The PDK used here is ASAP7 with modified .lib files: the timing, capacitance and power values were changed, while the .lef, .gds and wire RC files are unchanged. All results below are for the modified .lib, and differ from what the original PDK gives.

File: config.mk
export PLATFORM = asap7
export DESIGN_NAME = gpp_fetch_unit
export DESIGN_NICKNAME = d
export VERILOG_FILES = /design/src/rtl/gpp_fetch_pkg.sv /design/src/rtl/fetch_word_fifo.sv /design/src/rtl/gpp_fetch_unit.sv
export SDC_FILE = /design/constraint.sdc
export NUM_CORES = 1
export LEC_CHECK = 0
export BC_NLDM_LIB_FILES = /design/modified/asap7sc7p5t_AO_RVT_FF_nldm_211120.lib /design/modified/asap7sc7p5t_INVBUF_RVT_FF_nldm_220122.lib /design/modified/asap7sc7p5t_OA_RVT_FF_nldm_211120.lib /design/modified/asap7sc7p5t_SIMPLE_RVT_FF_nldm_211120.lib /design/modified/asap7sc7p5t_SEQ_RVT_FF_nldm_220123.lib
export BUFFER_PORTS_ARGS = -buffer_cell BUFx2_ASAP7_75t_R
export CAP_MARGIN = 40
export CORE_AREA = 1.5 1.5 17.6 17.8
export CORNER = BC
export DETAILED_ROUTE_END_ITERATION = 8
export DIE_AREA = 0 0 19.1 19.3
export PLACE_DENSITY = 0.82
export SETUP_SLACK_MARGIN = 40.0
export SYNTH_ARGS = -nofsm -noshare
export SYNTH_HDL_FRONTEND = slang
export SYNTH_SLANG_ARGS = --single-unit
File: constraint.sdc
# times in ps, capacitances in fF
create_clock -name clk -period 230 [get_ports clk]
set_clock_uncertainty 20 [all_clocks]
set_input_delay 0 -clock clk [delete_from_list [all_inputs] [get_ports clk]]
set_output_delay 0 -clock clk [all_outputs]
set_load 10 [all_outputs]
File: src/rtl/gpp_fetch_pkg.sv
// Shared constants, buffer entry type and instruction-length decode for the
// general-purpose processor fetch front end.
package gpp_fetch_pkg;

  localparam int unsigned ADDR_W_DEF  = 16;
  localparam int unsigned DATA_W_DEF  = 16;
  localparam int unsigned DEPTH_DEF   = 4;
  localparam int unsigned LEN_BIT_DEF = 15;
  localparam logic [ADDR_W_DEF-1:0] RESET_PC_DEF = '0;

  // Widest instruction word the length decode accepts; callers zero-extend.
  localparam int unsigned WORD_MAX_W = 64;

  typedef struct packed {
    logic [ADDR_W_DEF-1:0] pc;
    logic [DATA_W_DEF-1:0] word;
  } fetch_entry_t;

  function automatic logic is_long(input logic [WORD_MAX_W-1:0] word,
                                   input logic [5:0]            len_bit);
    return word[len_bit];
  endfunction

endpackage

File: src/rtl/fetch_word_fifo.sv
// Circular prefetch buffer of {pc, word} entries; pops one or two entries per
// cycle and exposes the head plus the entry behind it for two-word assembly.
module fetch_word_fifo #(
  parameter  int unsigned ADDR_W = 16,
  parameter  int unsigned DATA_W = 16,
  parameter  int unsigned DEPTH  = 4,
  localparam int unsigned PTR_W  = $clog2(DEPTH),
  localparam int unsigned CNT_W  = PTR_W + 1
) (
  input  logic              clk,
  input  logic              rst,
  input  logic              flush,
  input  logic              push,
  input  logic [ADDR_W-1:0] push_pc,
  input  logic [DATA_W-1:0] push_word,
  input  logic [1:0]        pop_cnt,
  output logic [ADDR_W-1:0] head_pc,
  output logic [DATA_W-1:0] head_word,
  output logic [DATA_W-1:0] next_word,
  output logic [CNT_W-1:0]  count
);

  logic [ADDR_W-1:0] pc_mem   [DEPTH];
  logic [DATA_W-1:0] word_mem [DEPTH];
  logic [PTR_W-1:0]  rd_ptr;
  logic [PTR_W-1:0]  wr_ptr;

  assign head_pc   = pc_mem[rd_ptr];
  assign head_word = word_mem[rd_ptr];
  assign next_word = word_mem[rd_ptr + PTR_W'(1)];

  // Pointers are exactly PTR_W bits wide, so DEPTH being a power of two makes
  // the modulo wrap free. The caller guarantees no overflow or underflow.
  always_ff @(posedge clk or negedge rst) begin
    if (!rst) begin
      rd_ptr <= '0;
      wr_ptr <= '0;
      count  <= '0;
      for (int i = 0; i < int'(DEPTH); i++) begin
        pc_mem[i]   <= '0;
        word_mem[i] <= '0;
      end
    end else if (flush) begin
      rd_ptr <= '0;
      wr_ptr <= '0;
      count  <= '0;
    end else begin
      if (push) begin
        pc_mem[wr_ptr]   <= push_pc;
        word_mem[wr_ptr] <= push_word;
      end
      wr_ptr <= wr_ptr + PTR_W'(push);
      rd_ptr <= rd_ptr + PTR_W'(pop_cnt);
      count  <= count + CNT_W'(push) - CNT_W'(pop_cnt);
    end
  end

endmodule

File: src/rtl/gpp_fetch_unit.sv
// Instruction fetch front end: sequential PC with redirect, one-cycle memory
// response capture, prefetch buffering and one/two-word instruction assembly.
module gpp_fetch_unit
  import gpp_fetch_pkg::*;
#(
  parameter  int unsigned       ADDR_W   = ADDR_W_DEF,
  parameter  int unsigned       DATA_W   = DATA_W_DEF,
  parameter  int unsigned       DEPTH    = DEPTH_DEF,
  parameter  logic [ADDR_W-1:0] RESET_PC = ADDR_W'(RESET_PC_DEF),
  parameter  int unsigned       LEN_BIT  = LEN_BIT_DEF,
  localparam int unsigned       CNT_W    = $clog2(DEPTH) + 1
) (
  input  logic              clk,
  input  logic              rst,
  output logic              imem_req,
  output logic [ADDR_W-1:0] imem_addr,
  input  logic [DATA_W-1:0] imem_rdata,
  input  logic              redirect_valid,
  input  logic [ADDR_W-1:0] redirect_pc,
  output logic              instr_valid,
  input  logic              instr_ready,
  output logic [ADDR_W-1:0] instr_pc,
  output logic [DATA_W-1:0] instr_word0,
  output logic [DATA_W-1:0] instr_word1,
  output logic              instr_long,
  output logic [CNT_W-1:0]  buf_count
);

  logic [ADDR_W-1:0] fetch_pc;
  logic              inflight;
  logic [ADDR_W-1:0] inflight_pc;
  logic [CNT_W:0]    occupancy;
  logic [ADDR_W-1:0] head_pc;
  logic [DATA_W-1:0] head_word;
  logic [DATA_W-1:0] next_word;
  logic              head_long;
  logic              accept;
  logic              push;
  logic [1:0]        pop_cnt;

  assign imem_addr = fetch_pc;

  // Occupancy counts the outstanding response but not this cycle's pop, so a
  // request is only made when its response is guaranteed a free slot.
  assign occupancy = {1'b0, buf_count} + {{CNT_W{1'b0}}, inflight};
  assign imem_req  = rst && !redirect_valid && (occupancy < (CNT_W+1)'(DEPTH));

  assign head_long   = is_long(WORD_MAX_W'(head_word), 6'(LEN_BIT));
  assign instr_valid = head_long ? (buf_count >= CNT_W'(2)) : (buf_count != '0);
  assign accept      = instr_valid && instr_ready && !redirect_valid;
  assign pop_cnt     = !accept ? 2'd0 : (head_long ? 2'd2 : 2'd1);
  assign push        = inflight && !redirect_valid;

  assign instr_pc    = instr_valid ? head_pc : '0;
  assign instr_word0 = instr_valid ? head_word : '0;
  assign instr_long  = instr_valid && head_long;
  assign instr_word1 = instr_long ? next_word : '0;

  // A redirect drops the response due this cycle by clearing inflight and
  // suppressing the push; fetch resumes from redirect_pc on the next cycle.
  always_ff @(posedge clk or negedge rst) begin
    if (!rst) begin
      fetch_pc    <= RESET_PC;
      inflight    <= 1'b0;
      inflight_pc <= '0;
    end else if (redirect_valid) begin
      fetch_pc <= redirect_pc;
      inflight <= 1'b0;
    end else begin
      inflight <= imem_req;
      if (imem_req) begin
        fetch_pc    <= fetch_pc + ADDR_W'(1);
        inflight_pc <= fetch_pc;
      end
    end
  end

  fetch_word_fifo #(
    .ADDR_W (ADDR_W),
    .DATA_W (DATA_W),
    .DEPTH  (DEPTH)
  ) u_fifo (
    .clk       (clk),
    .rst       (rst),
    .flush     (redirect_valid),
    .push      (push),
    .push_pc   (inflight_pc),
    .push_word (imem_rdata),
    .pop_cnt   (pop_cnt),
    .head_pc   (head_pc),
    .head_word (head_word),
    .next_word (next_word),
    .count     (buf_count)
  );

endmodule

File: asap7_excerpts/config.mk
# Excerpt of asap7/config.mk
# A value set with ?= is a default, which the design's own settings replace.
export DONT_USE_CELLS          = *x1p*_ASAP7* *xp*_ASAP7*
export DONT_USE_CELLS          += SDF* ICG*
export PLACE_DENSITY ?= 0.60
export MIN_ROUTING_LAYER       ?= M2
export MIN_CLK_ROUTING_LAYER   ?= M4
export MAX_ROUTING_LAYER       ?= M7
File: asap7_excerpts/tech.lef
# Excerpt of asap7/lef/asap7_tech_1x_201209.lef
LAYER M2
  TYPE ROUTING ;
  DIRECTION HORIZONTAL ;
  WIDTH 0.018 ;
  PITCH 0.045 0.036 ;
END M2
LAYER M3
  TYPE ROUTING ;
  DIRECTION VERTICAL ;
  PITCH 0.036 ;
  WIDTH 0.018 ;
END M3
LAYER M4
  TYPE ROUTING ;
  DIRECTION HORIZONTAL ;
  PITCH 0.048 ;
  WIDTH 0.024 ;
END M4
LAYER M5
  TYPE ROUTING ;
  DIRECTION VERTICAL ;
  PITCH 0.048 ;
  WIDTH 0.024 ;
END M5
LAYER M6
  TYPE ROUTING ;
  DIRECTION HORIZONTAL ;
  PITCH 0.064 ;
  WIDTH 0.032 ;
END M6
LAYER M7
  TYPE ROUTING ;
  DIRECTION VERTICAL ;
  PITCH 0.064 ;
  WIDTH 0.032 ;
  TYPE ROUTING ;
  DIRECTION VERTICAL ;
END M7
# Excerpt of asap7/lef/asap7sc7p5t_28_R_1x_220121a.lef
SITE asap7sc7p5t
  CLASS CORE ;
  SIZE 0.054 BY 0.270 ;
END asap7sc7p5t
File: asap7_excerpts/setRC.tcl
# Excerpt of asap7/setRC.tcl
# Resistance in kohm and capacitance in fF, per um of wire. Final timing uses extracted values instead.
set_layer_rc -layer M2 -resistance 4.62311E-02 -capacitance 1.84542E-01
set_layer_rc -layer M3 -resistance 3.63251E-02 -capacitance 1.53955E-01
set_layer_rc -layer M4 -resistance 2.03083E-02 -capacitance 1.89434E-01
set_layer_rc -layer M5 -resistance 1.93005E-02 -capacitance 1.71593E-01
set_layer_rc -layer M6 -resistance 1.18619E-02 -capacitance 1.76146E-01
set_layer_rc -layer M7 -resistance 1.25311E-02 -capacitance 1.47030E-01
set_wire_rc -signal -resistance 3.23151E-02 -capacitance 1.73323E-01
set_wire_rc -clock -resistance 5.13971E-02 -capacitance 1.44549E-01
File: asap7_excerpts/modified/cells.lib
/* Modified .lib (not the original ASAP7 values) */
/* Excerpt of the modified library that the flow read. It holds, for a selection of cell families,
   the type with the most total area after synthesis (run 1). It also covers part of the worst setup
   path after layout (run 1). Some of that path's arcs have their delay table, with only the index
   points near the path's slews and loads. Of an arc's conditions, only those that set its delay on
   the path are kept. Further tables are examples, with their first few index points only. All files
   have the units and conditions of the first. Other cells, attributes and tables are omitted. */
/* /design/modified/asap7sc7p5t_AO_RVT_FF_nldm_211120.lib (modified) */
library (asap7sc7p5t_AO_RVT_FF_nldm_211120) {
  delay_model : table_lookup;
  capacitive_load_unit (1,ff);
  leakage_power_unit : "1pW";
  time_unit : "1ps";
  voltage_unit : "1V";
  nom_voltage : 0.77;
  lu_table_template (delay_template_7x7_x1) {
    variable_1 : input_net_transition;
    variable_2 : total_output_net_capacitance;
  }
  cell (AO21x1_ASAP7_75t_R) {
    area : 0.08748;
    leakage_power () {
      value : 86.1159;
    }
    pin (Y) {
      direction : output;
      function : "(A1 * A2) + (B)";
      max_capacitance : 46.08;
    }
    pin (A1) {
      direction : input;
      capacitance : 0.582808;
      rise_capacitance : 0.582808;
      fall_capacitance : 0.574901;
    }
    pin (A2) {
      direction : input;
      capacitance : 0.596123;
      rise_capacitance : 0.596123;
      fall_capacitance : 0.595961;
    }
    pin (B) {
      direction : input;
      capacitance : 0.596395;
      rise_capacitance : 0.589209;
      fall_capacitance : 0.596395;
    }
  }
  cell (AOI211x1_ASAP7_75t_R) {
    area : 0.17496;
    pin (Y) {
      direction : output;
      function : "(!A1 * !B * !C) + (!A2 * !B * !C)";
      max_capacitance : 46.08;
      timing () {
        related_pin : "C";
        timing_sense : negative_unate;
        timing_type : combinational;
        when : "(!A1 * A2 * !B)";
        cell_rise (delay_template_7x7_x1) {
          index_1 ("5, 10, 20");
          index_2 ("1.44, 2.88, 5.76");
          values ( \
            "11.0107, 16.3332, 26.8088", \
            "12.2824, 17.6254, 28.1457", \
            "15.055, 20.3903, 30.867" \
          );
        }
      }
    }
    pin (A1) {
      direction : input;
      capacitance : 0.860824;
      rise_capacitance : 0.852674;
      fall_capacitance : 0.860824;
    }
    pin (A2) {
      direction : input;
      capacitance : 0.93718;
      rise_capacitance : 0.922316;
      fall_capacitance : 0.93718;
    }
    pin (B) {
      direction : input;
      capacitance : 0.916569;
      rise_capacitance : 0.901236;
      fall_capacitance : 0.916569;
    }
    pin (C) {
      direction : input;
      capacitance : 0.996099;
      rise_capacitance : 0.996099;
      fall_capacitance : 0.994548;
    }
  }
}
/* /design/modified/asap7sc7p5t_INVBUF_RVT_FF_nldm_220122.lib (modified) */
library (asap7sc7p5t_INVBUF_RVT_FF_nldm_211120) {
  lu_table_template (delay_template_7x7_x1) {
    variable_1 : input_net_transition;
    variable_2 : total_output_net_capacitance;
  }
  cell (BUFx2_ASAP7_75t_R) {
    area : 0.0729;
    leakage_power () {
      value : 116.551;
    }
    pin (Y) {
      direction : output;
      function : "A";
      max_capacitance : 92.16;
    }
    pin (A) {
      direction : input;
      capacitance : 0.628976;
      rise_capacitance : 0.628976;
      fall_capacitance : 0.62861;
    }
  }
  cell (BUFx3_ASAP7_75t_R) {
    area : 0.08748;
    pin (Y) {
      direction : output;
      function : "A";
      max_capacitance : 92.16;
      timing () {
        related_pin : "A";
        timing_sense : positive_unate;
        timing_type : combinational;
        cell_fall (delay_template_7x7_x1) {
          index_1 ("10, 20");
          index_2 ("1.44, 2.88, 5.76");
          values ( \
            "9.65244, 10.7806, 12.6773", \
            "11.8114, 12.9369, 14.8372" \
          );
        }
      }
    }
    pin (A) {
      direction : input;
      capacitance : 0.755929;
      rise_capacitance : 0.755769;
      fall_capacitance : 0.755929;
    }
  }
  cell (INVx1_ASAP7_75t_R) {
    area : 0.04374;
    leakage_power () {
      value : 43.3795;
    }
    pin (Y) {
      direction : output;
      function : "!A";
      max_capacitance : 46.08;
      timing () {
        related_pin : "A";
        timing_sense : negative_unate;
        timing_type : combinational;
        cell_rise (delay_template_7x7_x1) {
          index_1 ("5, 10");
          index_2 ("0.72, 1.44");
          values ( \
            "2.98587, 4.12121", \
            "3.83558, 5.088" \
          );
        }
      }
    }
    pin (A) {
      direction : input;
      capacitance : 0.663205;
      rise_capacitance : 0.663168;
      fall_capacitance : 0.663205;
    }
  }
}
/* /design/modified/asap7sc7p5t_OA_RVT_FF_nldm_211120.lib (modified) */
library (asap7sc7p5t_OA_RVT_FF_nldm_211120) {
  lu_table_template (delay_template_7x7_x1) {
    variable_1 : input_net_transition;
    variable_2 : total_output_net_capacitance;
  }
  power_lut_template (power_template_7x7_x1) {
    variable_1 : input_transition_time;
    variable_2 : total_output_net_capacitance;
  }
  cell (OA211x2_ASAP7_75t_R) {
    area : 0.11664;
    leakage_power () {
      value : 257.096;
    }
    pin (Y) {
      direction : output;
      function : "(A1 * B * C) + (A2 * B * C)";
      max_capacitance : 92.16;
      internal_power () {
        related_pin : "C";
        when : "(!A1 * A2 * B)";
        rise_power (power_template_7x7_x1) {
          index_1 ("5, 10");
          index_2 ("1.44, 2.88, 5.76");
          values ( \
            "0.302339, 0.310242, 0.322407", \
            "0.299535, 0.307171, 0.319441" \
          );
        }
      }
    }
    pin (A1) {
      direction : input;
      capacitance : 0.508696;
      rise_capacitance : 0.504441;
      fall_capacitance : 0.508696;
    }
    pin (A2) {
      direction : input;
      capacitance : 0.536194;
      rise_capacitance : 0.535863;
      fall_capacitance : 0.536194;
    }
    pin (B) {
      direction : input;
      capacitance : 0.410796;
      rise_capacitance : 0.410796;
      fall_capacitance : 0.404474;
    }
    pin (C) {
      direction : input;
      capacitance : 0.420425;
      rise_capacitance : 0.420425;
      fall_capacitance : 0.412793;
    }
  }
  cell (OA21x2_ASAP7_75t_R) {
    area : 0.10206;
    pin (Y) {
      direction : output;
      function : "(A1 * B) + (A2 * B)";
      max_capacitance : 92.16;
      timing () {
        related_pin : "A1";
        timing_sense : positive_unate;
        timing_type : combinational;
        cell_rise (delay_template_7x7_x1) {
          index_1 ("20, 40");
          index_2 ("1.44, 2.88, 5.76");
          values ( \
            "12.6514, 14.2437, 16.9912", \
            "15.2618, 16.894, 19.6742" \
          );
        }
      }
    }
    pin (A1) {
      direction : input;
      capacitance : 0.581256;
      rise_capacitance : 0.573513;
      fall_capacitance : 0.581256;
    }
    pin (A2) {
      direction : input;
      capacitance : 0.609581;
      rise_capacitance : 0.609581;
      fall_capacitance : 0.609516;
    }
    pin (B) {
      direction : input;
      capacitance : 0.598142;
      rise_capacitance : 0.598142;
      fall_capacitance : 0.591497;
    }
  }
}
/* /design/modified/asap7sc7p5t_SIMPLE_RVT_FF_nldm_211120.lib (modified) */
library (asap7sc7p5t_SIMPLE_RVT_FF_nldm_250407) {
  lu_table_template (delay_template_7x7) {
    variable_1 : input_net_transition;
    variable_2 : total_output_net_capacitance;
  }
  power_lut_template (power_template_7x7) {
    variable_1 : input_transition_time;
    variable_2 : total_output_net_capacitance;
  }
  cell (AND2x2_ASAP7_75t_R) {
    area : 0.08748;
    cell_leakage_power : 184.607;
    leakage_power () {
      value : 184.607;
    }
    pin (Y) {
      direction : output;
      function : "(A * B)";
      max_capacitance : 92.16;
    }
    pin (A) {
      direction : input;
      capacitance : 0.650356;
      rise_capacitance : 0.650356;
      fall_capacitance : 0.637371;
    }
    pin (B) {
      direction : input;
      capacitance : 0.663563;
      rise_capacitance : 0.66256;
      fall_capacitance : 0.663563;
    }
  }
  cell (AND2x4_ASAP7_75t_R) {
    area : 0.1458;
    pin (Y) {
      direction : output;
      function : "(A * B)";
      max_capacitance : 184.32;
      timing () {
        related_pin : "A";
        timing_sense : positive_unate;
        timing_type : combinational;
        cell_rise (delay_template_7x7) {
          index_1 ("5, 10");
          index_2 ("2.88, 5.76");
          values ( \
            "13.5927, 15.9913", \
            "14.5284, 16.9275" \
          );
        }
      }
    }
    pin (A) {
      direction : input;
      capacitance : 1.29753;
      rise_capacitance : 1.29753;
      fall_capacitance : 1.27153;
    }
    pin (B) {
      direction : input;
      capacitance : 1.25039;
      rise_capacitance : 1.24818;
      fall_capacitance : 1.25039;
    }
  }
  cell (FAx1_ASAP7_75t_R) {
    area : 0.20412;
    cell_leakage_power : 200.693;
    leakage_power () {
      value : 200.693;
    }
    pin (CON) {
      direction : output;
      function : "(!A * !B) + (!A * !CI) + (!B * !CI)";
      max_capacitance : 46.08;
      timing () {
        related_pin : "CI";
        timing_sense : negative_unate;
        timing_type : combinational;
        when : "(!A * B)";
        cell_rise (delay_template_7x7) {
          index_1 ("5, 10");
          index_2 ("0.72, 1.44");
          values ( \
            "12.8011, 16.4891", \
            "14.1552, 17.8671" \
          );
        }
      }
    }
    pin (SN) {
      direction : output;
      function : "(A * B * !CI) + (A * !B * CI) + (!A * B * CI) + (!A * !B * !CI)";
      max_capacitance : 46.08;
    }
    pin (A) {
      direction : input;
      capacitance : 1.75722;
      rise_capacitance : 1.75722;
      fall_capacitance : 1.7556;
    }
    pin (B) {
      direction : input;
      capacitance : 1.9281;
      rise_capacitance : 1.92529;
      fall_capacitance : 1.9281;
    }
    pin (CI) {
      direction : input;
      capacitance : 1.42011;
      rise_capacitance : 1.41817;
      fall_capacitance : 1.42011;
    }
  }
  cell (NAND2x1_ASAP7_75t_R) {
    area : 0.08748;
    cell_leakage_power : 136.553;
    leakage_power () {
      value : 136.553;
    }
    pin (Y) {
      direction : output;
      function : "(!A) + (!B)";
      max_capacitance : 46.08;
      timing () {
        related_pin : "A";
        timing_sense : negative_unate;
        timing_type : combinational;
        cell_rise (delay_template_7x7) {
          index_1 ("5, 10");
          index_2 ("0.72, 1.44");
          values ( \
            "5.11826, 6.43975", \
            "6.20003, 7.52941" \
          );
        }
      }
      internal_power () {
        related_pin : "B";
        rise_power (power_template_7x7) {
          index_1 ("5, 10, 20");
          index_2 ("0.72, 1.44");
          values ( \
            "0.484315, 0.529513", \
            "0.441724, 0.480938", \
            "0.426667, 0.450126" \
          );
        }
      }
    }
    pin (A) {
      direction : input;
      capacitance : 1.17609;
      rise_capacitance : 1.17609;
      fall_capacitance : 1.13939;
    }
    pin (B) {
      direction : input;
      capacitance : 1.1778;
      rise_capacitance : 1.17604;
      fall_capacitance : 1.1778;
    }
  }
  cell (NOR2x1_ASAP7_75t_R) {
    area : 0.08748;
    cell_leakage_power : 91.7458;
    leakage_power () {
      value : 91.7458;
    }
    pin (Y) {
      direction : output;
      function : "(!A * !B)";
      max_capacitance : 46.08;
      timing () {
        related_pin : "A";
        timing_sense : negative_unate;
        timing_type : combinational;
        cell_rise (delay_template_7x7) {
          index_1 ("5, 10");
          index_2 ("0.72, 1.44");
          values ( \
            "3.70679, 4.73882", \
            "4.37261, 5.43758" \
          );
        }
      }
    }
    pin (A) {
      direction : input;
      capacitance : 1.3618;
      rise_capacitance : 1.31594;
      fall_capacitance : 1.3618;
    }
    pin (B) {
      direction : input;
      capacitance : 1.38024;
      rise_capacitance : 1.38024;
      fall_capacitance : 1.37779;
    }
  }
  cell (OR3x1_ASAP7_75t_R) {
    area : 0.08748;
    cell_leakage_power : 91.0084;
    leakage_power () {
      value : 91.0084;
    }
    pin (Y) {
      direction : output;
      function : "(A) + (B) + (C)";
      max_capacitance : 46.08;
      timing () {
        related_pin : "C";
        timing_sense : positive_unate;
        timing_type : combinational;
        cell_rise (delay_template_7x7) {
          index_1 ("10, 20");
          index_2 ("0.72, 1.44");
          values ( \
            "10.5496, 12.3409", \
            "12.5284, 14.3449" \
          );
        }
      }
    }
    pin (A) {
      direction : input;
      capacitance : 0.555641;
      rise_capacitance : 0.555641;
      fall_capacitance : 0.554597;
    }
    pin (B) {
      direction : input;
      capacitance : 0.521209;
      rise_capacitance : 0.511241;
      fall_capacitance : 0.521209;
    }
    pin (C) {
      direction : input;
      capacitance : 0.549328;
      rise_capacitance : 0.538189;
      fall_capacitance : 0.549328;
    }
  }
  cell (TIEHIx1_ASAP7_75t_R) {
    area : 0.04374;
    cell_leakage_power : 1.50483;
    leakage_power () {
      value : 1.50483;
    }
    pin (H) {
      direction : output;
      function : "1";
    }
  }
  cell (XNOR2x2_ASAP7_75t_R) {
    area : 0.16038;
    cell_leakage_power : 188.325;
    leakage_power () {
      value : 188.325;
    }
    pin (Y) {
      direction : output;
      function : "(A * B) + (!A * !B)";
      max_capacitance : 92.16;
      timing () {
        related_pin : "A";
        timing_sense : negative_unate;
        timing_type : combinational;
        when : "!B";
        cell_fall (delay_template_7x7) {
          index_1 ("5, 10");
          index_2 ("1.44, 2.88");
          values ( \
            "24.1484, 26.7008", \
            "25.587, 28.138" \
          );
        }
      }
    }
    pin (A) {
      direction : input;
      capacitance : 1.30951;
      rise_capacitance : 1.30175;
      fall_capacitance : 1.30951;
    }
    pin (B) {
      direction : input;
      capacitance : 1.22735;
      rise_capacitance : 1.22735;
      fall_capacitance : 1.11104;
    }
  }
}
/* /design/modified/asap7sc7p5t_SEQ_RVT_FF_nldm_220123.lib (modified) */
library (asap7sc7p5t_SEQ_RVT_FF_nldm_220123) {
  lu_table_template (delay_template_7x7) {
    variable_1 : input_net_transition;
    variable_2 : total_output_net_capacitance;
  }
  power_lut_template (passive_power_template_7x1) {
    variable_1 : input_transition_time;
  }
  cell (DFFASRHQNx1_ASAP7_75t_R) {
    area : 0.37908;
    leakage_power () {
      value : 312.7;
    }
    pin (QN) {
      direction : output;
      function : "IQN";
      max_capacitance : 46.08;
      timing () {
        related_pin : "CLK";
        timing_sense : non_unate;
        timing_type : rising_edge;
        cell_fall (delay_template_7x7) {
          index_1 ("10, 20, 40");
          index_2 ("2.88, 5.76");
          values ( \
            "27.0449, 32.4379", \
            "28.6155, 34.0088", \
            "30.9326, 36.3302" \
          );
        }
      }
    }
    pin (CLK) {
      direction : input;
      capacitance : 0.558499;
      rise_capacitance : 0.558499;
      fall_capacitance : 0.558283;
      internal_power () {
        when : "(!D * !RESETN * !SETN * !QN)";
        rise_power (passive_power_template_7x1) {
          index_1 ("5, 10");
          values ( \
            "0.551925, 0.543939" \
          );
        }
      }
    }
    pin (D) {
      direction : input;
      capacitance : 0.692006;
      rise_capacitance : 0.692006;
      fall_capacitance : 0.688767;
    }
    pin (RESETN) {
      direction : input;
      capacitance : 0.891229;
      rise_capacitance : 0.891229;
      fall_capacitance : 0.888336;
    }
    pin (SETN) {
      direction : input;
      capacitance : 1.29255;
      rise_capacitance : 1.28994;
      fall_capacitance : 1.29255;
    }
    ff (IQN,IQNN) {
      clear : "!SETN";
      clocked_on : "CLK";
      next_state : "!D";
      preset : "!RESETN";
    }
  }
}
The following results are with the modified .lib, not the original.
Use of the excerpt's cells after synthesis (run 1)
{"cell": "DFFASRHQNx1", "n": 168, "total_area_um2": 63.685}
{"cell": "OA211x2", "n": 99, "total_area_um2": 11.547}
{"cell": "NAND2x1", "n": 125, "total_area_um2": 10.935}
{"cell": "OA21x2", "n": 98, "total_area_um2": 10.002}
{"cell": "AND2x2", "n": 95, "total_area_um2": 8.311}
{"cell": "AO21x1", "n": 85, "total_area_um2": 7.436}
{"cell": "BUFx2", "n": 73, "total_area_um2": 5.322}
{"cell": "INVx1", "n": 108, "total_area_um2": 4.724}
{"cell": "NOR2x1", "n": 26, "total_area_um2": 2.274}
{"cell": "OR3x1", "n": 11, "total_area_um2": 0.962}
{"cell": "XNOR2x2", "n": 4, "total_area_um2": 0.642}
{"cell": "BUFx3", "n": 4, "total_area_um2": 0.350}
{"cell": "FAx1", "n": 1, "total_area_um2": 0.204}
{"cell": "AOI211x1", "n": 1, "total_area_um2": 0.175}
{"cell": "TIEHIx1", "n": 1, "total_area_um2": 0.044}
{"cell": "other types (17)", "n": 87, "total_area_um2": 10.235}
{"cell": "all cells", "n": 986, "total_area_um2": 136.848}

Worst setup path after layout (run 1), arc by arc
Loads are pin plus wire capacitance. Wire resistance can move a delay away from a plain table lookup.
{"block": "layout_launch", "path_kind": "register to register", "launch_clock_arrival_ps": 45.4}
{"cell": "DFFASRHQNx1", "arc": "CLK->QN", "edges": "rise->fall", "input_wire_delay_ps": 0.0, "input_slew_ps": 12.0, "fanout": 3, "output_load_fF": 3.33, "cell_delay_ps": 28.1}
{"cell": "BUFx3", "arc": "A->Y", "edges": "fall->fall", "input_wire_delay_ps": 0.3, "input_slew_ps": 16.8, "fanout": 2, "output_load_fF": 2.79, "cell_delay_ps": 12.1}
{"cell": "AND2x4", "arc": "B->Y", "edges": "fall->fall", "input_wire_delay_ps": 0.2, "input_slew_ps": 6.0, "fanout": 2, "output_load_fF": 2.20, "cell_delay_ps": 12.6}
{"cell": "AOI211x1", "arc": "C->Y", "edges": "fall->rise", "input_wire_delay_ps": 0.2, "input_slew_ps": 6.1, "fanout": 2, "output_load_fF": 1.65, "cell_delay_ps": 12.0}
{"cell": "OA21x2", "arc": "A1->Y", "edges": "rise->rise", "input_wire_delay_ps": 0.2, "input_slew_ps": 21.8, "fanout": 2, "output_load_fF": 2.33, "cell_delay_ps": 13.8}
{"cell": "AND2x4", "arc": "A->Y", "edges": "rise->rise", "input_wire_delay_ps": 0.2, "input_slew_ps": 7.3, "fanout": 1, "output_load_fF": 1.51, "cell_delay_ps": 12.9}
{"cell": "XNOR2x2", "arc": "A->Y", "edges": "rise->fall", "input_wire_delay_ps": 0.2, "input_slew_ps": 6.3, "fanout": 1, "output_load_fF": 1.52, "cell_delay_ps": 24.6}
{"cell": "FAx1", "arc": "CI->CON", "edges": "fall->rise", "input_wire_delay_ps": 0.1, "input_slew_ps": 8.7, "fanout": 1, "output_load_fF": 1.34, "cell_delay_ps": 17.0}
{"cell": "XNOR2x2", "arc": "B->Y", "edges": "rise->rise", "input_wire_delay_ps": 0.1, "input_slew_ps": 28.8, "fanout": 2, "output_load_fF": 2.18, "cell_delay_ps": 26.7}
{"cell": "OR3x1", "arc": "C->Y", "edges": "rise->rise", "input_wire_delay_ps": 0.3, "input_slew_ps": 11.4, "fanout": 1, "output_load_fF": 0.89, "cell_delay_ps": 11.2}
{"cell": "AND3x1", "arc": "C->Y", "edges": "rise->rise", "input_wire_delay_ps": 0.1, "input_slew_ps": 6.9, "fanout": 1, "output_load_fF": 0.78, "cell_delay_ps": 16.9}
{"block": "layout_path_end", "arrival_ps": 235.2, "t_required_ps": 246.0, "slack_ps": 10.8}

The following results are with the modified .lib, not the original.
==> results of run 1 <==
==> registers in the layout, indices dropped and copies added (netlist names) <==
name,count
inflight_pc,16
u_fifo.wr_ptr,2
u_fifo.pc_mem,64
imem_addr,16
u_fifo.count,3
u_fifo.word_mem,64
inflight,1
u_fifo.rd_ptr,2
==> cell usage after synthesis (all sizes together) (6+ instances only) <==
library cell  number  area share
AND2              95       0.061
AND3               7      0.0045
AO21              85       0.054
AO221              6      0.0064
AO32               8      0.0068
AOI21             39       0.033
BUF               77       0.041
DFFASRHQN        168        0.47
INV              110       0.035
NAND2            126       0.081
NOR2              26       0.017
OA21              98       0.073
OA211             99       0.084
OR3               11      0.0070
==> placed cells by master, fill, tap and decap left out, types with 2 or more instances in the layout <==
| cell | instances |
|---|---|
| XNOR2x2 | 4 |
| AND4x1 | 4 |
| AO21x1 | 84 |
| AND2x2 | 92 |
| BUFx16f | 5 |
| AO32x1 | 8 |
| OAI21x1 | 3 |
| OR3x1 | 11 |
| INVx4 | 4 |
| INVx1 | 107 |
| BUFx4f | 11 |
| NAND2x1 | 117 |
| OA21x2 | 98 |
| AO221x1 | 6 |
| TIEHIx1 | 168 |
| NAND2x2 | 9 |
| BUFx3 | 40 |
| NOR2x1 | 25 |
| BUFx10 | 17 |
| OA211x2 | 99 |
| OR4x1 | 3 |
| INVx5 | 3 |
| AND2x4 | 3 |
| AOI21x1 | 39 |
| OR2x2 | 5 |
| DFFASRHQNx1 | 168 |
| INVx2 | 3 |
| BUFx4 | 2 |
| BUFx6f | 39 |
| BUFx2 | 281 |
| AO211x2 | 2 |
| AND3x1 | 7 |
| BUFx12f | 7 |
==> final timing paths <==
| check | start | to | slack, ps | cells after the start |
|---|---|---|---|---|
| setup / recovery | u_fifo.rd_ptr[1] | u_fifo.count[2] | 11 | 10 |
| hold / removal | redirect_valid | u_fifo.count[2] | 2 | 9 |
| setup reg to reg | u_fifo.rd_ptr[1] | u_fifo.count[2] | 11 | 10 |
| hold reg to reg | u_fifo.pc_mem[48] | u_fifo.pc_mem[48] | 5 | 1 |
| max in group asynchronous | rst | u_fifo.word_mem[42] | 90 | 12 |
| min in group asynchronous | rst | imem_addr[7] | 7 | 10 |
==> power groups by stage <==
stage / clock network [mW] / logic (mW) / registers (mW)
final: 1.07 / 3.76 / 2.83
after global routing: 1.10 / 3.85 / 2.85
after CTS: 1.07 / 3.51 / 2.82
after detailed placement: 0 / 3.06 / 2.85
after global placement: 0 / 3.03 / 2.84
after floorplan: 0 / 2.68 / 2.80
==> metal layers <==
layer,GRT usage,vias to the layer above,share of wire
M1,-,4105,-
M2,0.244,6188,0.32
M3,0.228,966,0.52
M4,0.0278,93,0.13
M5,0.0238,0,0.026
M6,0,0,0
M7,0,-,0
==> stage by stage <==
| stage | std cells | power (mW) | setup WS [ps] | area (µm²) |
|---|---|---|---|---|
| after floorplan | 1153 | 5.48 | 9.27 | 144 |
| after global placement | 1322 | 5.86 | 15.3 | 152 |
| after detailed placement | 1324 | 5.90 | 14.6 | 152 |
| after CTS | 1588 | 7.41 | 15.9 | 178 |
| after global routing | 1606 | 7.80 | 8.88 | 182 |
| final | 1606 | 7.66 | 10.8 | 182 |
==> cell families after synthesis <==
logic type / share of synthesized area
xor gates and xnor gates: 0.00586
adders and majority gates: 0.00149
AOI/OAI and AO/OA: 0.267
DFF: 0.465
other: 0.000320
and+or+nand+nor: 0.183
buffers and inverters: 0.0768
==> critical path, stage by stage, from the launching register on <==
cell         delay (ps)
DFFASRHQNx1          28
BUFx3                12
AND2x4               13
AOI211x1             12
OA21x2               14
AND2x4               13
XNOR2x2              25
FAx1                 17
XNOR2x2              27
OR3x1                11
AND3x1               17
==> area by class of cell <==
class / instances / area (µm²) / area share
clock inverters: 8 / 0.802 / 0.00440
tie cells: 168 / 7.35 / 0.0403
flip-flops and latches: 168 / 63.7 / 0.349
well taps: 118 / 3.44 / 0.0189
inverters: 110 / 4.86 / 0.0266
multi-input cells: 630 / 63.4 / 0.348
clock buffers: 23 / 4.26 / 0.0234
repair buffers: 381 / 34.5 / 0.189
==> timing repair <==
item / CTS / global route
endpoints found under the hold margin: 282 / 0
hold buffers: 224 / 0
pin swaps: 18 / 23
gates cloned: 4 / 3
gates resized for setup: 133 / 46
setup endpoints to repair: 50 / 58
setup buffers: 5 / 15
==> run metrics, run 1 <==
area grow syn2layout=33.2%; Worst Path Max Fanout=3; GR Util All Layers=0.107; die area=369 µm²; Logic pwr share=0.490; #FFs+latches synth=168; synth warn=1; CTS Sinks=168; Root Driver=BUFx4; final WL=roughly 3500 µm; First DRT Iteration DRCs=267; register area share after synthesis=0.465; MaxCap Viol Count=0; core area=255 µm²; hpwl dp=1920 µm; Remaining DRCs=0; DR WL M3=between 1500 and 2000 µm; TritonCTS Buffers=17; switching share of power=0.323; Post-Route Utilization=0.713; Synth Instances=986; fmax=4.56 GHz; Slew @ Worst Pin=~160 ps; starting density of the core=0.536; DRT Pass-1 Iters=4; first-pass GRT wire length=~5200 µm; fraction of final layout cells with drive strength greater than 1=0.493; Leak=174 nW; clock-pin slew on the worst setup and hold paths=12 ps; I/O pin count=~110; largest net degree at the start of global routing=102; vias in the first global route=between 10k and 15k; H-tree Lvls=4; WP data arrival=~240 ps; setup TNS=0 ps; slew margin rel.=0.485; grt ovf=0; hold_ws=1.71 ps; sequential power share=0.370; maximum vdd ir drop=21.3 mV; Power Dens Cells=around 42000 nW/µm²; CTS tree=built; final hold vios=0; Yosys cell types=32; Max Root-Sink Buffers=2; vias post-DR=11.4k; Die Y=19.3 µm; ANT cells=0; die width=~19 µm; Final Slew Violations=0; worst skew pair latency=46 ps; FP Rows=about 60; Setup Crit Path Kind=flop to flop; WL/cell=2.16 µm; Fillers=1122; GP Congestion=0.551; ys async rst share=1.00; Routed M4 length=459 µm; Final #Nets=1513; crit end category=flop; Int Pwr=5.18 mW; Main synth FF type=DFFASRHQNx1; Final ANT Viol Nets=0; final worst path period share=0.953; hold crit path type=primary input to flop; syn avg cell area=0.139 µm²; Mapped Area=137 µm²; Worst setup SP type=flop; Port Buffers=between 100 and 150; setup repair after global routing missed its margin=true; final setup vio count=0; net switching power=2.47 mW; Via density=7.07; Period minus WS final=219 ps; M2 WL=1110 µm; status=finished clean; CP Data Required Time=246 ps; Clk pwr share=0.140
No activity file was read; power rests on OpenSTA's default activity.
==> inputs of run 2 (changes only) <==
==> constraint.sdc (replaced) <==
# times in ps, capacitances in fF
create_clock -name clk -period 230 [get_ports clk]
set_clock_uncertainty 20 [all_clocks]
set_input_delay 0 -clock clk [delete_from_list [all_inputs] [get_ports clk]]
set_output_delay 0 -clock clk [all_outputs]
set_load 1 [all_outputs]
The following results are with the modified .lib, not the original.
==> run 2 against run 1 <==
Against the previous run:
- non-clock buffer count up 2
- worst setup slack better by 4.2 ps
- via count fell by 0.72%
- core utilization down 0.39 points
- largest cell class unchanged
- highest routed layer unchanged
==> run metrics, run 2 (synthesized netlist as in run 1, its figures left out) <==
status=finished clean; R2R Path End=u_fifo.count[2]; ANT cells=0 (unchanged); fmax=4.65 GHz (+1.9%); final worst path period share=0.935 (-0.0181); biggest regs=u_fifo.pc_mem (64), u_fifo.word_mem (64); WL/cell=2.11 µm (-2.6%); WP data arrival=195 ps (-40 ps); Root Driver=BUFx4; MaxCap Viol Count=0 (unchanged); Port Buffers=105 (unchanged); CTS Sinks=168 (unchanged); reg2reg path depth=9 (-1); fraction of final layout cells with drive strength greater than 1=0.494 (+0.00102); worst skew pair latency=48 ps (+2 ps); GR Util All Layers=0.105 (-0.00288); setup repair after global routing missed its margin=true; maximum vdd ir drop=16.7 mV (-21%); Pwr Total=7.00 mW (-8.6%); Period minus WS final=215 ps (-4.16 ps); final WL=3390 µm (-2.4%); most frequent cells in the layout=BUFx2, DFFASRHQNx1, TIEHIx1; area grow syn2layout=32.4%; slew margin rel.=0.195 (-0.289); FP Rows=59 (unchanged); Max Root-Sink Buffers=2 (unchanged); clock-pin slew on the worst setup and hold paths=13 ps (about the same); grt ovf=0 (unchanged); GP Congestion=0.546 (-0.74%); First DRT Iteration DRCs=264 (-1.1%); CP Data Required Time=210 ps (-36 ps); Worst setup SP type=flop; crit end category=primary output; setup TNS=0 ps (unchanged); vias in the first global route=9979 (-2.0%); H-tree Lvls=4 (unchanged); Final WS setup=15.0 ps (+4.16 ps); die width=19.1 µm (unchanged); die area=369 µm² (unchanged); Die Y=19.3 µm (unchanged); M2 WL=1070 µm (-3.6%); DR WL M3=1770 µm (-2.3%); critical path endpoint=instr_pc[3]; Leak=171 nW (-2.0%); Setup Crit Path Kind=flop to primary output; hpwl dp=1890 µm (-1.2%); final hold vios=0 (unchanged); Routed M4 length=471 µm (+2.6%); setup slack, reg-to-reg=15 ps (+4 ps); first-pass GRT wire length=5030 µm (-2.6%); Worst Path Max Fanout=8 (+5); Worst Setup SP=u_fifo.rd_ptr[1]; Final Slew Violations=0 (unchanged); final setup vio count=0 (unchanged); Slew @ Worst Pin=257 ps (+92.6 ps); core area=255 µm² (unchanged); Remaining DRCs=0 (unchanged); TritonCTS Buffers=17 (unchanged); DRT Pass-1 Iters=4 (unchanged); worst r2r src=u_fifo.rd_ptr[1]; vias post-DR=11.3k (-0.72%); starting density of the core=0.536 (unchanged); I/O pin count=106 (unchanged); largest net degree at the start of global routing=96 (-5.9%); commonest non-fill, non-tap cell in the layout=BUFx2; Power Dens Cells=38600 nW/µm² (-8.1%); CTS tree=built; post-place setup slack=11.3 ps (-3.29 ps); Final #Nets=1515 (+0.13%); Via density=7.00 (-0.91%); hold crit path type=primary input to flop; Final ANT Viol Nets=0 (unchanged)
-- run 2: cell count changes in the layout (fill, tap and decap cells not counted), sizes merged --
cell,previous run,this run
CKINVDC,0,4
INV,118,116
BUF,404,405
-- run 2: worst min-delay path by stage --
stage	startpoint	cells after the start	slack, ps	end
4_1_cts	imem_rdata[2]	8	0.04	u_fifo.word_mem[34]
3_3_place_gp	imem_rdata[7]	2	-6	u_fifo.word_mem[39]
2_1_floorplan	rst	0	-29	imem_addr[0]
3_5_place_dp	imem_rdata[15]	2	-6	u_fifo.word_mem[31]
6_report	redirect_pc[15]	8	0.1	imem_addr[15]
5_1_grt	redirect_pc[11]	8	0.08	imem_addr[11]
-- run 2: timing repair --
item                                    4_1_cts  5_1_grt
gates cloned                                  4       10
endpoints found under the setup margin       40       53
gates resized for setup                      38       39
hold endpoints to repair                    187       18
pin swaps                                     9       14
setup buffers                                 8        9
hold buffers                                218        6
-- run 2: routing by layer --
metal  vias up  track usage  part of all wire
M4          90       0.0290              0.14
M5           0       0.0195             0.022
M1        4110            -                 -
M2        6092        0.237              0.32
M6           0            0                 0
M3         978        0.223              0.52
M7           -            0                 0
-- run 2: per-stage QoR --
step                      hold slack (ps)  std cells  utilization  instance area, µm²
after floorplan                     -29.5       1153            -                 144
final                               0.122       1609        0.709                 181
after global routing               0.0816       1609        0.709                 181
after global placement              -5.74       1322        0.595                 152
after detailed placement            -5.63       1322        0.595                 152
after CTS                          0.0364       1584        0.692                 177
-- run 2: cell type report --
class                           count  area [µm²]
Fill cell                        1168        74.3
Sequential cell                   168        63.7
Multi-Input combinational cell    630        63.4
Timing Repair Buffer              383        31.8
Tie cell                          168        7.35
Inverter                          110        4.87
Clock buffer                       22        4.68
Tap cell                          118        3.44
Clock inverter                     10        1.97
-- run 2: power by group --
group / switching (mW) / leakage, nW / internal (mW)
Sequential: 0.368 / 32.5 / 2.46
Clock: 0.520 / 7.32 / 0.686
Combinational: 1.02 / 131 / 1.94
-- run 2: critical path, cell delays in order, from the launching register on --
cell         delay [ps]
DFFASRHQNx1          29
BUFx3                13
INVx3                 4
AO211x2              24
AND2x4               16
AO21x2               19
BUFx3                11
BUFx12f               8
OA21x2               11
BUFx3                 8
==> inputs of run 3 (changes only) <==
--- a/config.mk
+++ b/config.mk
@@ -8,12 +8,15 @@
 export BC_NLDM_LIB_FILES = /design/modified/asap7sc7p5t_AO_RVT_FF_nldm_211120.lib /design/modified/asap7sc7p5t_INVBUF_RVT_FF_nldm_220122.lib /design/modified/asap7sc7p5t_OA_RVT_FF_nldm_211120.lib /design/modified/asap7sc7p5t_SIMPLE_RVT_FF_nldm_211120.lib /design/modified/asap7sc7p5t_SEQ_RVT_FF_nldm_220123.lib
 export BUFFER_PORTS_ARGS = -buffer_cell BUFx2_ASAP7_75t_R
 export CAP_MARGIN = 40
-export CORE_AREA = 1.5 1.5 17.6 17.8
+export CORE_AREA = 1.5 1.5 18.2 18.4
 export CORNER = BC
 export DETAILED_ROUTE_END_ITERATION = 8
-export DIE_AREA = 0 0 19.1 19.3
-export PLACE_DENSITY = 0.82
+export DIE_AREA = 0 0 19.7 19.9
+export MAX_ROUTING_LAYER = M5
+export PLACE_DENSITY = 0.83
 export SETUP_SLACK_MARGIN = 40.0
 export SYNTH_ARGS = -nofsm -noshare
 export SYNTH_HDL_FRONTEND = slang
+export SYNTH_HIERARCHICAL = 1
+export SYNTH_MINIMUM_KEEP_SIZE = 0
 export SYNTH_SLANG_ARGS = --single-unit
The following results are with the modified .lib, not the original.
==> run 3 against run 2 <==
Against the previous run:
- the run now ends with negative setup slack unresolved
- total power fell by 25%
- area after synthesis rose by 10%
- clock power fell by 5%
- cell area rose by 4.4%
- largest power group unchanged
- die area rose by 6.3%
- non-clock buffer count fell by 5
- largest cell class is now multi-input gates
==> run metrics, run 3 <==
hold crit path type=primary input to flop; setup TNS=-279 ps (-279 ps); WP data arrival=275 ps (+80 ps); die area=392 µm² (+6.3%); Final #Nets=1633 (+7.8%); hpwl dp=2150 µm (+13%); worst r2r src=u_fifo/rd_ptr[0]; Via density=7.63 (+8.9%); Buf/Inv on CP=1 (-4); post-synth top area share=0.423 (-0.0422); status=complete, but fails checks; starting density of the core=0.539 (+0.00314); most frequent cells in the layout=BUFx2, INVx1, DFFASRHQNx1, TIEHIx1, AO21x1; final WL=3850 µm (+14%); hold_ws=2.94 ps (+2.82 ps); CP top delay family=simple AND/OR/NAND/NOR gates; Period minus WS final=260 ps (+45.2 ps); final cell area excluding filler cells=189 µm² (+4.4%); Pwr Total=5.28 mW (-25%); critical path cell sequence=NAND2x1, OA211x2, AO21x2, INVx2, AO21x2, AND4x2, XNOR2x2, AND2x4, FAx1, XNOR2x2, OR3x1, AOI21x1; setup repair after global routing missed its margin=true; ys async rst share=1.00 (unchanged); Port Buffers=105 (unchanged); Slew @ Worst Pin=138 ps (-120 ps); Mapped Area=150 µm² (+10%); Worst Setup SP=u_fifo/rd_ptr[0]; Final ANT Viol Nets=0 (unchanged); core area=279 µm² (+9.3%); synth warn=33 (+32); die width=19.7 µm (+3.1%); vias in the first global route=11.7k (+17%); Main synth FF type=DFFASRHQNx1; Max Root-Sink Buffers=2 (unchanged); commonest cells in the netlist=INVx1, DFFASRHQNx1, AO21x1; Fillers=1212 (+3.8%); MaxCap Viol Count=0 (unchanged); post-place instance area=164 µm² (+8.2%); area grow syn2layout=25.7%; GR Util All Layers=0.151 (+0.0468); Worst Path Max Fanout=6 (-2); HP Start=redirect_pc[15]; maximum vdd ir drop=11.1 mV (-34%); ANT cells=0 (unchanged); Yosys cell types=39 (+22%); Die Y=19.9 µm (+3.1%); final worst path period share=1.13 (+0.197); biggest regs=u_fifo/pc_mem (64), u_fifo/word_mem (64); #FFs+latches synth=168 (unchanged); Setup Crit Path Kind=flop to flop; TritonCTS Buffers=17 (unchanged); DRT Pass-1 Iters=4 (unchanged); Remaining DRCs=0 (unchanged); crit end category=flop; Final WS setup=-30.2 ps (-45.2 ps); FP Rows=62 (+5.1%); largest cells by area after synthesis=DFFASRHQNx1, AO21x1, AND5x1; failing checks=negative setup slack; First DRT Iteration DRCs=421 (+59%); grt ovf=0 (unchanged); CP Data Required Time=244 ps (+34 ps); fmax=3.84 GHz (-17%); clock-pin slew on the worst setup and hold paths=10 ps (-4 ps); Worst setup SP type=flop; WL/cell=2.22 µm (+5.5%); H-tree Lvls=4 (unchanged); most frequent cell after synthesis=INVx1; Power Dens Cells=27900 nW/µm² (-28%); final hold vios=0 (unchanged); Worst path max stage delay=31 ps (+2 ps); slew margin rel.=0.570 (+0.374); largest net degree at the start of global routing=100 (+4.2%); worst skew pair latency=44 ps (-4 ps); CTS tree=built; I/O pin count=106 (unchanged); CTS Sinks=168 (unchanged); first-pass GRT wire length=5970 µm (+19%); Synth Instances=1153 (+17%); register area share after synthesis=0.423 (-0.0422); fraction of final layout cells with drive strength greater than 1=0.386 (-0.108); Root Driver=BUFx4; commonest non-fill, non-tap cell in the layout=BUFx2; vias post-DR=13.2k (+17%); GP Congestion=0.592 (+8.3%); Post-Route Utilization=0.677 (-0.0319); slowest CP cell=DFFASRHQNx1; Leak=161 nW (-6.0%); Final Slew Violations=0 (unchanged); syn avg cell area=0.131 µm² (-6.0%); area leader, netlist=DFFASRHQNx1; final setup vio count=15 (+15)
[run 3: timing repair]
action | 4_1_cts | 5_1_grt
pin swaps | 6 | 15
gates cloned | 1 | 0
gates resized for setup | 18 | 39
hold buffers | 221 | 0
setup buffers | 3 | 5
endpoints found under the hold margin | 264 | 0
setup endpoints to repair | 55 | 56
[run 3: per-stage QoR]
step           worst slack, ps  instances
2_1_floorplan            -66.4       1319
3_3_place_gp             -24.9       1468
3_5_place_dp             -30.4       1471
4_1_cts                  -30.1       1728
5_1_grt                  -34.4       1733
6_report                 -30.2       1733
[run 3: kinds of logic (layout without fill, tap and decap cells)]
family / after synthesis / after routing / synth area share
AO/OA/AOI/OAI: 327 / 327 / 0.220
XOR/XNOR: 9 / 9 / 0.00969
adder cells (fa/ha/maj): 1 / 1 / 0.00136
buffers and inverters: 298 / 588 / 0.115
flip-flops: 168 / 168 / 0.423
other: 2 / 168 / 0.000581
AND/OR/NAND/NOR: 348 / 348 / 0.230
[run 3: cell type report]
type	instances	area [µm²]	area share
clock buffers	26	5.02	0.0265
clock inverters	6	0.598	0.00316
inverters	178	7.92	0.0418
multi-input cells	685	70.6	0.373
flip-flops and latches	168	63.7	0.337
well taps	124	3.62	0.0191
tie cells	168	7.35	0.0388
repair buffers	378	30.5	0.161
[run 3: power breakdown]
group	internal [mW]	switching (mW)	leakage, nW
registers	1.88	0.133	29.6
logic	1.26	0.860	124
clock network	0.680	0.474	6.95
[run 3: final timing paths]
check                                      endpoint  slack (ps)  depth (start not counted)
min in group asynchronous       u_fifo/word_mem[20]           6                          9
worst min register to register       inflight_pc[1]           6                          1
worst max register to register      u_fifo/count[2]         -30                         12
worst min-delay path                  imem_addr[15]           3                          8
max in group asynchronous         u_fifo/pc_mem[40]         116                         10
worst max-delay path                u_fifo/count[2]         -30                         12
[run 3: tightest hold or removal path, stage by stage]
cell and delay [ps]:
BUFx2 7, BUFx2 8, BUFx2 8, BUFx2 8, BUFx2 8, BUFx2 8, BUFx2 8, AO221x1 17
[run 3: per-layer routing]
metal	share of wire	routed length, µm	vias to the layer above	global-route usage
M1	-	-	4753	-
M2	0.31	1190	6966	0.272
M3	0.51	1980	1401	0.246
M4	0.16	598	104	0.0277
M5	0.020	78	0	0.0175
M6	0	0	0	-
M7	0	0	-	-
